**config.mk**
```make
export PLATFORM = asap7
export DESIGN_NAME = muldiv_seq_ctrl_flat
export DESIGN_NICKNAME = d
export VERILOG_FILES = /design/src/rtl/muldiv_seq_ctrl_if.sv /design/src/rtl/muldiv_seq_ctrl.sv /design/src/flat_wrapper.sv
export SDC_FILE = /design/constraint.sdc
export NUM_CORES = 1
export LEC_CHECK = 0
export ABC_AREA = 1
export BUFFER_PORTS_ARGS = -buffer_cell BUFx4_ASAP7_75t_R
export CAP_MARGIN = 20
export CORE_MARGIN = 3
export CORE_UTILIZATION = 45
export CORNER = BC
export DETAILED_ROUTE_END_ITERATION = 12
export PLACE_DENSITY = 0.74
export REMOVE_ABC_BUFFERS = 1
export SKIP_CTS_REPAIR_TIMING = 1
export SYNTH_ARGS = -nofsm -noshare
export SYNTH_HDL_FRONTEND = slang
export SYNTH_SLANG_ARGS = --single-unit
```
**constraint.sdc**
```tcl
# times in ps, capacitances in fF
create_clock -name clk -period 440 [get_ports clk]
set_input_delay 44 -clock clk [delete_from_list [all_inputs] [get_ports clk]]
set_output_delay 44 -clock clk [all_outputs]
set_load 2 [all_outputs]
```
**src/rtl/muldiv_seq_ctrl_if.sv**
```systemverilog
// Pipeline-side handshake bundle for the multiply/divide sequencer.
// The slave modport is the sequencer; the master modport is the pipeline/divider side.
interface muldiv_seq_ctrl_if;
  logic i_flush;
  logic i_mult_req;
  logic i_div_req;
  logic i_divisor_zero;
  logic i_MEM_stall;
  logic i_div_done;
  logic o_div_start;
  logic o_div_abort;
  logic o_EXE_stall;
  logic o_EXE_MEM_ena;
  logic o_EXE_MEM_bubble;
  logic o_busy;
  logic o_div_timeout;

  modport slave (
    input  i_flush, i_mult_req, i_div_req, i_divisor_zero, i_MEM_stall, i_div_done,
    output o_div_start, o_div_abort, o_EXE_stall, o_EXE_MEM_ena, o_EXE_MEM_bubble,
           o_busy, o_div_timeout
  );

  modport master (
    output i_flush, i_mult_req, i_div_req, i_divisor_zero, i_MEM_stall, i_div_done,
    input  o_div_start, o_div_abort, o_EXE_stall, o_EXE_MEM_ena, o_EXE_MEM_bubble,
           o_busy, o_div_timeout
  );
endinterface

```
**src/rtl/muldiv_seq_ctrl.sv**
```systemverilog
// Sequencer for the multi-cycle MULT/DIV units feeding the EXE/MEM register.
// Optional macro MULDIV_DIV0_FAST_EN: divide-by-zero skips the divider and completes after one stall cycle.
module muldiv_seq_ctrl #(
  parameter int unsigned MULT_LATENCY = 3,
  parameter int unsigned DIV_TIMEOUT  = 40
) (
  input logic              clk,
  input logic              reset,
  muldiv_seq_ctrl_if.slave bus
);

  typedef enum logic [1:0] {
    IDLE = 2'd0,
    MULT = 2'd1,
    DIV  = 2'd2,
    DONE = 2'd3
  } state_t;

  localparam logic [7:0] MULT_LOAD = 8'(MULT_LATENCY - 1);
  localparam logic [7:0] DIV_LOAD  = 8'(DIV_TIMEOUT - 1);

  state_t     state;
  logic [7:0] count;
  logic       busy_q;
  logic       timeout_q;

  logic       accept_div;
  logic       accept_mult;
  logic       div0_fast;
  logic       div_expire;
  logic       exe_stall;
  logic [7:0] count_dec;

  // Request acceptance is only possible from IDLE and never during a flush; DIV beats MULT.
  always_comb begin
    accept_div  = (state == IDLE) & bus.i_div_req & ~bus.i_flush;
    accept_mult = (state == IDLE) & bus.i_mult_req & ~bus.i_div_req & ~bus.i_flush;
    div_expire  = (state == DIV) & (count == 8'd0) & ~bus.i_div_done & ~bus.i_flush;
    count_dec   = (count == 8'd0) ? 8'd0 : count - 8'd1;
  end

`ifdef MULDIV_DIV0_FAST_EN
  assign div0_fast = accept_div & bus.i_divisor_zero;
`else
  logic unused_divisor_zero;
  assign unused_divisor_zero = bus.i_divisor_zero;
  assign div0_fast           = 1'b0;
`endif

  // The multiplier leaves MULT as its counter reaches zero; the divider is given
  // the full counter range including the zero cycle before it is declared timed out.
  always_ff @(posedge clk or posedge reset) begin
    if (reset) begin
      state     <= IDLE;
      count     <= 8'd0;
      busy_q    <= 1'b0;
      timeout_q <= 1'b0;
    end else if (bus.i_flush) begin
      state  <= IDLE;
      count  <= 8'd0;
      busy_q <= 1'b0;
    end else begin
      unique case (state)
        IDLE: begin
          if (div0_fast) begin
            state     <= DONE;
            count     <= 8'd0;
            busy_q    <= 1'b1;
            timeout_q <= 1'b0;
          end else if (accept_div) begin
            state     <= DIV;
            count     <= DIV_LOAD;
            busy_q    <= 1'b1;
            timeout_q <= 1'b0;
          end else if (accept_mult) begin
            state     <= (MULT_LATENCY <= 1) ? DONE : MULT;
            count     <= MULT_LOAD;
            busy_q    <= 1'b1;
            timeout_q <= 1'b0;
          end
        end
        MULT: begin
          count <= count_dec;
          if (count <= 8'd1) begin
            state <= DONE;
          end
        end
        DIV: begin
          count <= count_dec;
          if (bus.i_div_done) begin
            state <= DONE;
          end else if (count == 8'd0) begin
            state     <= DONE;
            timeout_q <= 1'b1;
          end
        end
        DONE: begin
          if (!bus.i_MEM_stall) begin
            state  <= IDLE;
            busy_q <= 1'b0;
          end
        end
      endcase
    end
  end

  // Stall starts combinationally on the request cycle so EXE never slips past an unaccepted op.
  assign exe_stall = ~reset & ~bus.i_flush &
                     (((state == IDLE) & (bus.i_mult_req | bus.i_div_req)) |
                      (state == MULT) | (state == DIV));

  assign bus.o_div_start      = ~reset & accept_div & ~div0_fast;
  assign bus.o_div_abort      = ~reset & (state == DIV) & (bus.i_flush | div_expire);
  assign bus.o_EXE_stall      = exe_stall;
  assign bus.o_EXE_MEM_ena    = reset | ~bus.i_MEM_stall;
  assign bus.o_EXE_MEM_bubble = exe_stall & ~bus.i_MEM_stall;
  assign bus.o_busy           = busy_q;
  assign bus.o_div_timeout    = timeout_q;

endmodule

```
**src/flat_wrapper.sv**
```systemverilog
// flat-port wrapper written by rule: the top's interface ports become plain ports
module muldiv_seq_ctrl_flat 
#(
  parameter int unsigned MULT_LATENCY = 3,
  parameter int unsigned DIV_TIMEOUT  = 40
)
  (clk, reset, bus_i_flush, bus_i_mult_req, bus_i_div_req, bus_i_divisor_zero, bus_i_MEM_stall, bus_i_div_done, bus_o_div_start, bus_o_div_abort, bus_o_EXE_stall, bus_o_EXE_MEM_ena, bus_o_EXE_MEM_bubble, bus_o_busy, bus_o_div_timeout);
  muldiv_seq_ctrl_if bus_i ();
  input logic clk;
  input logic reset;
  input wire logic [$bits(bus_i.i_flush)-1:0] bus_i_flush;
  input wire logic [$bits(bus_i.i_mult_req)-1:0] bus_i_mult_req;
  input wire logic [$bits(bus_i.i_div_req)-1:0] bus_i_div_req;
  input wire logic [$bits(bus_i.i_divisor_zero)-1:0] bus_i_divisor_zero;
  input wire logic [$bits(bus_i.i_MEM_stall)-1:0] bus_i_MEM_stall;
  input wire logic [$bits(bus_i.i_div_done)-1:0] bus_i_div_done;
  output wire logic [$bits(bus_i.o_div_start)-1:0] bus_o_div_start;
  output wire logic [$bits(bus_i.o_div_abort)-1:0] bus_o_div_abort;
  output wire logic [$bits(bus_i.o_EXE_stall)-1:0] bus_o_EXE_stall;
  output wire logic [$bits(bus_i.o_EXE_MEM_ena)-1:0] bus_o_EXE_MEM_ena;
  output wire logic [$bits(bus_i.o_EXE_MEM_bubble)-1:0] bus_o_EXE_MEM_bubble;
  output wire logic [$bits(bus_i.o_busy)-1:0] bus_o_busy;
  output wire logic [$bits(bus_i.o_div_timeout)-1:0] bus_o_div_timeout;
  assign bus_i.i_flush = bus_i_flush;
  assign bus_i.i_mult_req = bus_i_mult_req;
  assign bus_i.i_div_req = bus_i_div_req;
  assign bus_i.i_divisor_zero = bus_i_divisor_zero;
  assign bus_i.i_MEM_stall = bus_i_MEM_stall;
  assign bus_i.i_div_done = bus_i_div_done;
  assign bus_o_div_start = bus_i.o_div_start;
  assign bus_o_div_abort = bus_i.o_div_abort;
  assign bus_o_EXE_stall = bus_i.o_EXE_stall;
  assign bus_o_EXE_MEM_ena = bus_i.o_EXE_MEM_ena;
  assign bus_o_EXE_MEM_bubble = bus_i.o_EXE_MEM_bubble;
  assign bus_o_busy = bus_i.o_busy;
  assign bus_o_div_timeout = bus_i.o_div_timeout;
  muldiv_seq_ctrl #(.MULT_LATENCY(MULT_LATENCY), .DIV_TIMEOUT(DIV_TIMEOUT)) u_core (.clk(clk), .reset(reset), .bus(bus_i));
endmodule
```
# Word-level counts from Yosys, hierarchy flattened
# Index checks and enable logic that the tools add are counted.
word_totals:
  out_inout_bits: 7
  input_bits: 8
  reg_bits: 12
  wordCells: 74
op_classes:
  n_bitwise: 25
  magnitude_cmp: 1
  reduce_logical: 10
  n_addsub: 1
  n_eq_ne: 10
  mux: 23
ops:
  columns: ["operator", "count"]
  rows:
  - ["2-to-1 mux 8 bit", 4]
  - ["case mux 8 bit (2 select lines)", 1]
  - ["bitwise AND 1 bit", 15]
  - ["2-to-1 mux 2 bit", 7]
  - ["<= comparator 8 x 1 -> 1 bit (second input constant)", 1]
  - ["zero test 8 bit", 1]
  - ["2-to-1 mux 1 bit", 8]
  - ["case mux 2 bit (4 select lines)", 1]
  - ["subtractor 8 x 1 -> 8 bit (second input constant)", 1]
  - ["nonzero test 3 bit", 2]
  - ["NOT 1 bit", 5]
  - ["OR 1 bit", 5]
  - ["AND reduction 5 bit", 1]
  - ["equality test 2 bit (second input constant)", 2]
  - ["!= test 2 bit (second input constant)", 2]
  - ["!= test 4 x 2 -> 1 bit (second input constant)", 1]
  - ["!= test 4 bit (second input constant)", 1]
  - ["case mux 1 bit (2 select lines)", 2]
  - ["AND reduction 4 bit", 1]
  - ["!= test 3 x 1 -> 1 bit (second input constant)", 1]
  - ["!= test 3 x 2 -> 1 bit (second input constant)", 1]
  - ["!= test 3 bit (second input constant)", 1]
  - ["AND reduction 3 bit", 1]
  - ["equality test 2 x 1 -> 1 bit (second input constant)", 1]
  - ["other kinds (4)", 4]

# Depth between registers and ports, before layout
# Gate-level depths: netlist of run 1.
logic_depth:
  ltp_word: 8
  depth_mapped: 8
  depth_no_buf: 7

# Worst setup path before layout of run 1
# OpenSTA, ideal clock, no wires.
synth_path:
  kind: "reg-to-output"
  startpoint: "register u_core.state[0]"
  endpoint: "output bus_o_EXE_MEM_bubble"
  arrival_time_ps: 144.7
  path_stages_with_launch: 7
  setup_slack_ps: 251.3
  required_time_ps: 396.0
  cell_sequence: "DFFASRHQNx1 -> BUFx12f -> NAND2x2 -> NOR2x1 -> INVx1 -> AND3x1 -> AND2x2"
synth_between:
  elab_chain_len: 6
synth_rtl:
  columns: ["item", "line_no", "text"]
  rows:
  - ["start, declared", "muldiv_seq_ctrl.sv:22", "state_t state;"]
  - ["start signal, assigned", "muldiv_seq_ctrl.sv:76", "state <= (MULT_LATENCY <= 1) ? DONE : MULT;"]
  - ["zero test 2 bit", "muldiv_seq_ctrl.sv:109", "(((state == IDLE) & (bus.i_mult_req | bus.i_div_req)) |"]
  - ["bitwise AND 1 bit", "muldiv_seq_ctrl.sv:109", null]
  - ["OR 1 bit", "muldiv_seq_ctrl.sv:109", null]
  - ["OR 1 bit (*)", "muldiv_seq_ctrl.sv:110", "(state == MULT) | (state == DIV));"]
  - ["bitwise AND 1 bit (*)", "muldiv_seq_ctrl.sv:108", "assign exe_stall = ~reset & ~bus.i_flush &"]
  - ["via bus_o_EXE_stall", "flat_wrapper.sv:19", "output wire logic [$bits(bus_i.o_EXE_stall)-1:0] bus_o_EXE_stall;"]
  - ["bitwise AND 1 bit (*)", "muldiv_seq_ctrl.sv:116", "assign bus.o_EXE_MEM_bubble = exe_stall & ~bus.i_MEM_stall;"]
  - ["end, declared", "flat_wrapper.sv:21", "output wire logic [$bits(bus_i.o_EXE_MEM_bubble)-1:0] bus_o_EXE_MEM_bubble;"]
# The timed path passes the listed nets; every way through them passes the cells marked *.

# Worst setup path after layout of run 1
layout_path:
  startpoint: "register u_core.state[0]"
  endpoint: "output bus_o_EXE_MEM_bubble"
layout_between:
  elab_chain_len: 6
layout_rtl:
  columns: ["item", "line_no"]
  rows:
  - ["zero test 2 bit", "muldiv_seq_ctrl.sv:109"]
  - ["bitwise AND 1 bit", "muldiv_seq_ctrl.sv:109"]
  - ["OR 1 bit", "muldiv_seq_ctrl.sv:109"]
  - ["OR 1 bit (*)", "muldiv_seq_ctrl.sv:110"]
  - ["bitwise AND 1 bit (*)", "muldiv_seq_ctrl.sv:108"]
  - ["bitwise AND 1 bit (*)", "muldiv_seq_ctrl.sv:116"]
# Mark *: on every way between the ends. The rest lies on a longest branch, timed or not.

==> results.md, run 1 <==
* Status: finished, final reports clean
* Crit path max fanout at 7
* Clock power share at 10.0%
* Setup TNS at 0 ps
* Worst VDD drop at 3.42 mV
* IO Port Bufs at 13
* Syn. warnings at 1
* Crit. Startpoint: u_core.state[0]
* Post-Syn Area at 16.3 um2
* Iter 0 DRT Violations at 18
* 1st-pass router iterations at 2
* RePlAce Congestion at 0.484
* Hold_ws at 36.1 ps
* Internal power at 0.164 mW
* Sequential share of the synthesized area at 28.0%
* Max Slew Vio Count at 0
* Most frequent cells in the layout: 16 x INVx1, 15 x NAND2x1, 15 x AOI21x1
* P per Cell Area at 18100 mW/mm2
* Flop pwr share at 28.3%
* GRT Residual Overflow at 0
* Worst min-delay path class: input port to asynchronous set/reset pin
* Max-Cap Viols at 0
* Final cycle utilization of the critical path at 60.2%
* Pleak at 9.69 nW
* Final Setup Violations at 0
* Worst-path clk slew at 18 ps
* Die X at 12.0 um
* Switching share of power at 52.3%
* TritonCTS clock tree: done
* CP cell instances: NAND2x2 -> NOR2x1 -> INVx1 -> AND3x1 -> AND2x2 -> BUFx4
* CTS max path bufs at 2
* Synth-to-layout area growth at 16.8%
* R2R Path Start: u_core.state[0]
* GRT Total Usage at 2.47%
* Crit path launch type: flip-flop
* Rel. slew slack at 71.2%
* Root Driver: BUFx2
* Final hold violations at 0
* Drt wl/cell at 1.48 um
* Slowest cell delay on critical path at 73 ps
* Commonest non-fill, non-tap cell in the layout: INVx1
* DRC Markers at 0
* Share of post-route cells with drive strength above 1 at 25.2%
* Io pins at 15
* Synth Register Bits at 12
* Via count of the first global-routing pass at 994
* Final WL at 280 um
* Buf+Inv Stages, Crit Path at 2
* Skew-Pair Late Insertion Delay at 31 ps
* H-tree depth at 1
* Final HPWL DP at 236 um
* Starting Density at about half
* Site Rows at 21
* Antenna-violating nets left at 0
* CP Data Arrival Time at 221 ps
* Critical path's top delay family: simple AND/OR/NAND/NOR gates
* Combinational share of power at 61.7%
* Crit-path slowest cell: DFFASRHQNx1
* Distinct cell type count after synthesis at 26
* Placement Setup Slack at 211 ps
* Clock Skew at approximately 1.8 ps
* # clock sinks at 12
* FMAX at 3780 MHz
* NetSw at about 0.18 mW
* Syn avg cell area at 0.132 um2
* Endpoint type of the worst setup path: primary output
* Die ar. at 144 um2
* Die Span Y at 12.0 um
* Mapped Cells at 123
* Core area at 33.7 um2
* RSZ-0062 raised after global routing: no
* Critical Path RT at a little under 400 ps
* Final worst slack at ~180 ps
* Total chip power at 0.344 mW
* Largest net degree at the start of global routing at 16
* DR vias/cell at 5.61
* First-pass GRT wire length at 475 um
* Crit Path Class: flip-flop to primary output
* N_diodes at 0
* TritonCTS Buffers at 3
* DR vias at 1060
* Minimum clock period at 265 ps
* Worst slew pin tran at 92.3 ps
* Layout Nets at about 160
## layout make-up
cell class / count / area, um2
Fill cell: 204 / 14.7
Sequential cell: 12 / 4.55
Tie cell: 12 / 0.525
Clock buffer: 4 / 0.394
Inverter: 18 / 0.860
Multi-Input combinational cell: 88 / 10.1
Tap cell: 42 / 1.22
Timing Repair Buffer: 13 / 1.33
## per-layer routing
layer | vias up | GRT usage, % | routed length, um
M3 | 39 | 4.76 | 136
M7 | - | 0 | 0
M4 | 8 | 0.890 | 24
M2 | 584 | 5.43 | 111
M1 | 429 | - | -
M6 | 0 | 0 | 0
M5 | 0 | 0.905 | 8
## stage by stage
step	util [%]	cell area (um2)	cells
finish	56.4	19.0	189
global route	56.4	19.0	189
CTS	56.4	19.0	189
detailed placement	55.2	18.6	185
global placement	55.2	18.6	185
floorplan	-	16.0	130
## flip-flops by register name, indices dropped and copies added (netlist names)
register                  count
u_core.state                  2
u_core.count                  8
u_core.bus.o_div_timeout      1
u_core.bus.o_busy             1
## kinds of logic (layout without fill, tap and decap cells)
logic type / Yosys count / count (layout) / synth area share, %
flops: 12 / 12 / 28.0
xor+xnor: 1 / 1 / 0.987
buf+inv: 22 / 35 / 9.60
simple gates: 57 / 57 / 39.2
other cells: 1 / 12 / 0.269
compound gates: 30 / 30 / 22.0
## synthesized netlist by cell type (all sizes together)
master     count  share of area, %
NOR3           3               3.8
NAND3          7               6.9
DFFASRHQN     12                28
OAI21          6               4.3
OR2            2               1.1
BUF            4               4.3
AND3           4               2.2
AOI22          3               2.7
TIEHI          1              0.27
AOI21         15                11
AO21           3               1.6
AOI211         1               1.1
OAI22          1              0.90
NOR2          16               9.7
OA21           1              0.63
INV           18               5.3
XOR2           1              0.99
AND2           5               3.0
NAND2         20                13
## power by group through the flow
stage	clock [mW]	sequential [mW]	combinational [mW]
global route	0.0363	0.0989	0.224
CTS	0.0350	0.0974	0.214
detailed placement	0	0.0986	0.214
floorplan	0	0.0953	0.189
global placement	0	0.0979	0.211
finish	0.0344	0.0973	0.212
## worst paths after layout
check                      depth (start not counted)                        to  slack [ps]
max in group asynchronous                          2           u_core.count[2]         386
hold reg to reg                                    1         u_core.bus.o_busy          40
hold / removal                                     2  u_core.bus.o_div_timeout          36
min in group clk                                   3           u_core.state[0]          40
setup / recovery                                   6      bus_o_EXE_MEM_bubble         175
setup reg to reg                                   6           u_core.count[4]         232
(Power assumes the default switching activity.)
==> run 2, diff against run 1 <==
PLACE_DENSITY = 0.76   (was 0.74)
clock period = 210 ps   (was 440 ps; I/O delays follow)
==> run 2 against run 1 <==
  * Count of clock-buffer cells in the layout is the same
  * Register-to-register slack lost 220 ps
  * Worst setup slack lost 170 ps
  * Critical path type unchanged
  * Largest cell class unchanged
  * Largest power group unchanged
==> results.md, run 2 (same netlist as run 1, synthesis figures left out) <==
* Worst slew pin tran at around 55 ps
* TritonCTS Buffers at 3
* Via count of the first global-routing pass at ~1100
* Wire length on M4 at 31 um
* N_diodes at 0
* Worst VDD drop at 8.65 mV
* IO Port Bufs at 13
* Final HPWL DP at 254 um
* GRT Total Usage at 2.61%
* Max-Cap Viols at 0
* Placement Setup Slack at 21.1 ps
* Most frequent cells in the layout: 15 x INVx1, 15 x AOI21x1, 14 x NAND2x1, 14 x BUFx3
* Leading registers by flop count: u_core.count: 8 flops, u_core.state: 2 flops
* Final cycle utilization of the critical path at a little over nine tenths
* FMAX at 4940 MHz
* Final instance area at 20.5 um2
* Crit Path Class: flip-flop to primary output
* Synth-to-layout area growth at 26.1%
* Switching share of power at 50.0%
* DRC Markers at 0
* H-tree depth at 1
* P per Cell Area at 39400 mW/mm2
* Status: finished, final reports clean
* Largest net degree at the start of global routing at 10
* Rel. slew slack at 82.8%
* DR vias at 1174
* Final Setup Violations at 0
* Pleak at approximately 11 nW
* Placed instance area at 19.1 um2
* Flop pwr share at 21.6%
* Minimum clock period at 202 ps
* Site Rows at 21
* RSZ-0062 raised after global routing: no
* TritonCTS clock tree: done
* Crit path launch type: flip-flop
* Crit path max fanout at 4
* Share of post-route cells with drive strength above 1 at ~34%
* Post-Route Utilization at between 60% and 70%
* Starting Density at 48.3%
* 1st-pass router iterations at 2
* Core area at 33.7 um2
* M3 routed WL at 157 um
* # clock sinks at 12
* Die Span Y at 12.0 um
* Clock power share at 9.0%
* Antenna-violating nets left at 0
* Io pins at 15
* Drt wl/cell at 1.55 um
* Final WL at 317 um
* Worst-path clk slew at between 15 and 20 ps
* Skew-Pair Late Insertion Delay at approximately 31 ps
* Iter 0 DRT Violations at 5
* Critical Path RT at 189 ps
* Top reg by flops: u_core.count
* CP Data Arrival Time at about 180 ps
* First-pass GRT wire length at 498 um
* Root Driver: BUFx2
* Layout Nets at 171
* Final hold violations at 0
* Combinational share of power at slightly below 70%
* Die X at 12.0 um
* DR vias/cell at between 5 and 6
* Worst min-delay path class: input port to asynchronous set/reset pin
* NetSw at 0.404 mW
* Max Slew Vio Count at 0
* Clock Skew at between 1.5 and 2 ps
* # fillers at 192
* Die ar. at 144 um2
* RePlAce Congestion at slightly below 0.5
* GRT Residual Overflow at 0
* CTS max path bufs at 2
* WL M2 at about 120 um
* Total chip power at 0.807 mW
* Final worst slack at 7.60 ps
* Max reg flops at 8
* Internal power at 0.403 mW
* Endpoint type of the worst setup path: primary output
==> run 2: layout make-up <==
cell class                 instances  area (um2)  area share, %
inverter                          18       0.875           4.27
tie                               12       0.525           2.56
multi-input combinational         88        10.2           49.9
sequential                        12        4.55           22.2
clock buffer                       4       0.394           1.92
timing repair buffer              28        2.71           13.2
tap                               42        1.22           5.97
==> run 2: final timing paths <==
check,startpoint,to,slack [ps],depth (start not counted)
setup reg to reg,u_core.state[0],u_core.count[4],8,7
setup / recovery,u_core.state[0],bus_o_EXE_MEM_bubble,8,6
max in group asynchronous,reset,u_core.count[3],164,3
hold reg to reg,u_core.bus.o_busy,u_core.bus.o_busy,40,1
min in group clk,bus_i_div_req,u_core.state[0],16,3
hold / removal,reset,u_core.state[0],4,2
==> run 2: power groups by stage <==
| stage | registers [mW] | clock network, mW | logic (mW) |
|---|---|---|---|
| CTS | 0.173 | 0.0739 | 0.507 |
| global placement | 0.175 | 0 | 0.498 |
| global route | 0.177 | 0.0769 | 0.582 |
| finish | 0.174 | 0.0727 | 0.560 |
| floorplan | 0.200 | 0 | 0.397 |
| detailed placement | 0.175 | 0 | 0.506 |
==> run 2: per-stage QoR <==
stage | std cells | hold WS, ps | setup TNS, ps
CTS | 195 | 3.87 | -11.2
global route | 204 | 3.54 | 0
floorplan | 130 | 25.3 | 0
global placement | 191 | 38.3 | 0
detailed placement | 191 | 37.9 | 0
finish | 204 | 4.08 | 0
==> run 2: per-layer routing <==
layer / GRT usage, % / up-vias / share of wire (%)
M1: - / 459 / -
M2: 5.16 / 650 / 38
M3: 5.23 / 56 / 50
M4: 1.16 / 9 / 9.8
M5: 1.15 / 0 / 2.5
M6: 0 / 0 / 0
M7: 0 / - / 0
==> run 2: critical path: stages (launching register included) <==
cell and delay, ps:
DFFASRHQNx1 57, BUFx3 23, NOR2x2 10, NOR2x2 10
AND3x1 20, AND2x2 16, BUFx4f 13
==> run 3, diff against run 2 <==
ABC_AREA = not set   (was 1)
CORE_MARGIN = 1.2   (was 3)
PLACE_DENSITY = 0.77   (was 0.76)
==> run 3 against run 2 <==
  * Core utilization shrank 0.053 points
  * Clock skew is 0.085 ps lower
  * Highest routed layer unchanged
  * Global-route usage increased by 3.6 points
  * Non-clock buffer count fell by 7
  * Largest power group unchanged
  * Cell count decreased by 15%
  * Largest cell class unchanged
==> results.md, run 3 <==
* Site Rows at 19
* Post-synthesis adder-cell area fraction at 0%
* Pleak at 8.43 nW
* Starting Density at 48.9%
* Yosys top cell area share at 33.2%
* Reg-to-Reg End: u_core.count[4]
* P per Cell Area at 36500 mW/mm2
* Rel. slew slack at between 80% and 90%
* Compound-Gate Fraction of Synth Area at 34.4%
* N_diodes at 0
* Post-synthesis simple-gate area fraction at between 20% and 30%
* Async SR Flop Fraction at 100%
* DR vias/cell at ~6.5
* Top reg by flops: u_core.count
* Crit Path Class: flip-flop to primary output
* Largest family of logic cells by synthesized area: compound AO/OA/AOI/OAI gates
* Status: finished, final reports clean
* Worst min-delay path class: input port to flip-flop
* Commonest non-fill, non-tap cell in the layout: INVx1
* Final WL at 292 um
* Die ar. at 62.6 um2
* Iter 0 DRT Violations at 14
* TritonCTS clock tree: done
* Skew-Pair Late Insertion Delay at between 30 and 40 ps
* Synth Register Bits at 12
* RSZ-0062 raised after global routing: yes
* Synth top area cells: DFFASRHQNx1 33%, AO21x1 5.1%, INVx1 4.8%
* # fillers at between 100 and 150
* Primary FF master, synth: DFFASRHQNx1
* R2R Path Start: u_core.state[0]
* Clock Skew at 1.86 ps
* CP Data Arrival Time at 184 ps
* DR vias at 1133
* DRC Markers at 0
* Minimum clock period at 205 ps
* Layout Nets at 144
* Syn. warnings at 1
* Max-Cap Viols at 0
* # clock sinks at 12
* Mapped Cells at 105
* Sequential share of the synthesized area at 33.2%
* Worst Hold Depth at 2
* Root Driver: BUFx2
* TritonCTS Buffers at 3
* Hold EP: u_core.count[1]
* 1st-pass router iterations at 2
* Final HPWL DP at 220 um
* Final Setup Violations at 0
* Final instance area at 17.0 um2
* Hold_sp: bus_i_flush
* IO Port Bufs at 13
* Max reg flops at 8
* Max Slew Vio Count at 0
* Via count of the first global-routing pass at around 1000
* Final worst slack at 4.98 ps
* Placed instance area at 16.3 um2
* Die X at 7.92 um
* Placement Setup Slack at 37.8 ps
* Endpoint type of the worst setup path: primary output
* GRT Residual Overflow at 0
* Post-synth top cells: 15 x INVx1, 12 x DFFASRHQNx1, 8 x AO21x1
* Most frequent cells in the layout: 15 x INVx1, 13 x BUFx4, 12 x DFFASRHQNx1, 12 x TIEHIx1, 8 x BUFx3
* Final cycle utilization of the critical path at 97.6%
* Io pins at 15
* Worst slew pin tran at about 54 ps
* Synth-to-layout area growth at 24.3%
* Area leader, netlist: DFFASRHQNx1
* Worst-path clk slew at 18 ps
* Core area at 28.0 um2
* Setup TNS at 0 ps
* Count leader, synth: INVx1
* Syn avg cell area at about 0.13 um2
* Leading registers by flop count: u_core.count: 8 flops, u_core.state: 2 flops
* Largest net degree at the start of global routing at 15
* H-tree depth at 1
* Post-Syn Area at 13.7 um2
* FMAX at slightly below 5000 MHz
* GRT Total Usage at between 6 and 7%
* Antenna-violating nets left at 0
* Storage element area at 4.55 um2
* Critical Path RT at 189 ps
* Crit path max fanout at 6
* Xor/xnor share of the synthesized area at 0%
* Crit path launch type: flip-flop
* Final hold violations at 0
* RePlAce Congestion at about 0.50
* Total chip power at about 0.62 mW
* Worst VDD drop at 17.6 mV
* Area of the multi-input gates at 7.76 um2
* Distinct cell type count after synthesis at 31
* First-pass GRT wire length at 475 um
* Drt wl/cell at roughly 1.7 um
* FF-to-FF path depth at 5
* Share of post-route cells with drive strength above 1 at 36.3%
* CTS max path bufs at 2
* Die Span Y at 7.92 um
* R2R setup slack at 37 ps
==> run 3: critical path: stages (launching register included) <==
cell         delay, ps
DFFASRHQNx1         54
AND2x4              22
AO21x2              23
OR3x1               26
NOR2x1               8
BUFx4               19
==> run 3: worst max path at each step <==
| stage | startpoint | endpoint | slack, ps | cells after the start |
|---|---|---|---|---|
| after floorplan | u_core.state[0] | bus_o_EXE_MEM_bubble | 39 | 4 |
| after global placement | u_core.state[1] | bus_o_EXE_MEM_bubble | 39 | 5 |
| after detailed placement | u_core.state[1] | bus_o_EXE_MEM_bubble | 38 | 5 |
| after CTS | u_core.state[1] | bus_o_EXE_MEM_bubble | 0.3 | 5 |
| after global routing | u_core.state[1] | bus_o_EXE_MEM_bubble | -2 | 5 |
| final | u_core.state[1] | bus_o_EXE_MEM_bubble | 5 | 5 |
==> run 3: final cells by class <==
class	count	share of cell area, %
sequential	12	26.7
multi-input combinational	71	45.6
tap	38	6.51
timing repair buffer	21	11.9
inverter	15	3.86
clock buffer	4	2.31
tie	12	3.08
==> run 3: metrics by stage <==
step	std cells	hold slack (ps)	utilization (%)
floorplan	110	15.0	-
global placement	165	39.7	58.1
detailed placement	165	40.4	58.1
CTS	169	6.99	59.5
global route	173	7.27	60.8
finish	173	8.12	60.8
==> run 3: power breakdown <==
group	leakage (nW)	switching, mW	internal, mW	total, mW
clock network	0.283	0.0313	0.0405	0.0718
registers	1.30	0.0388	0.120	0.159
logic	6.84	0.188	0.202	0.390
==> run 3: per-layer routing <==
metal	track usage [%]	wire length (um)
M6	0	0
M2	13.3	96
M7	0	0
M3	12.6	143
M5	2.73	12
M4	1.71	41
==> run 3: cells by family after synthesis <==
family	count (synthesis)
DFF	12
and+or+nand+nor	31
buffers and inverters	21
AOI/OAI and AO/OA	40
other	1
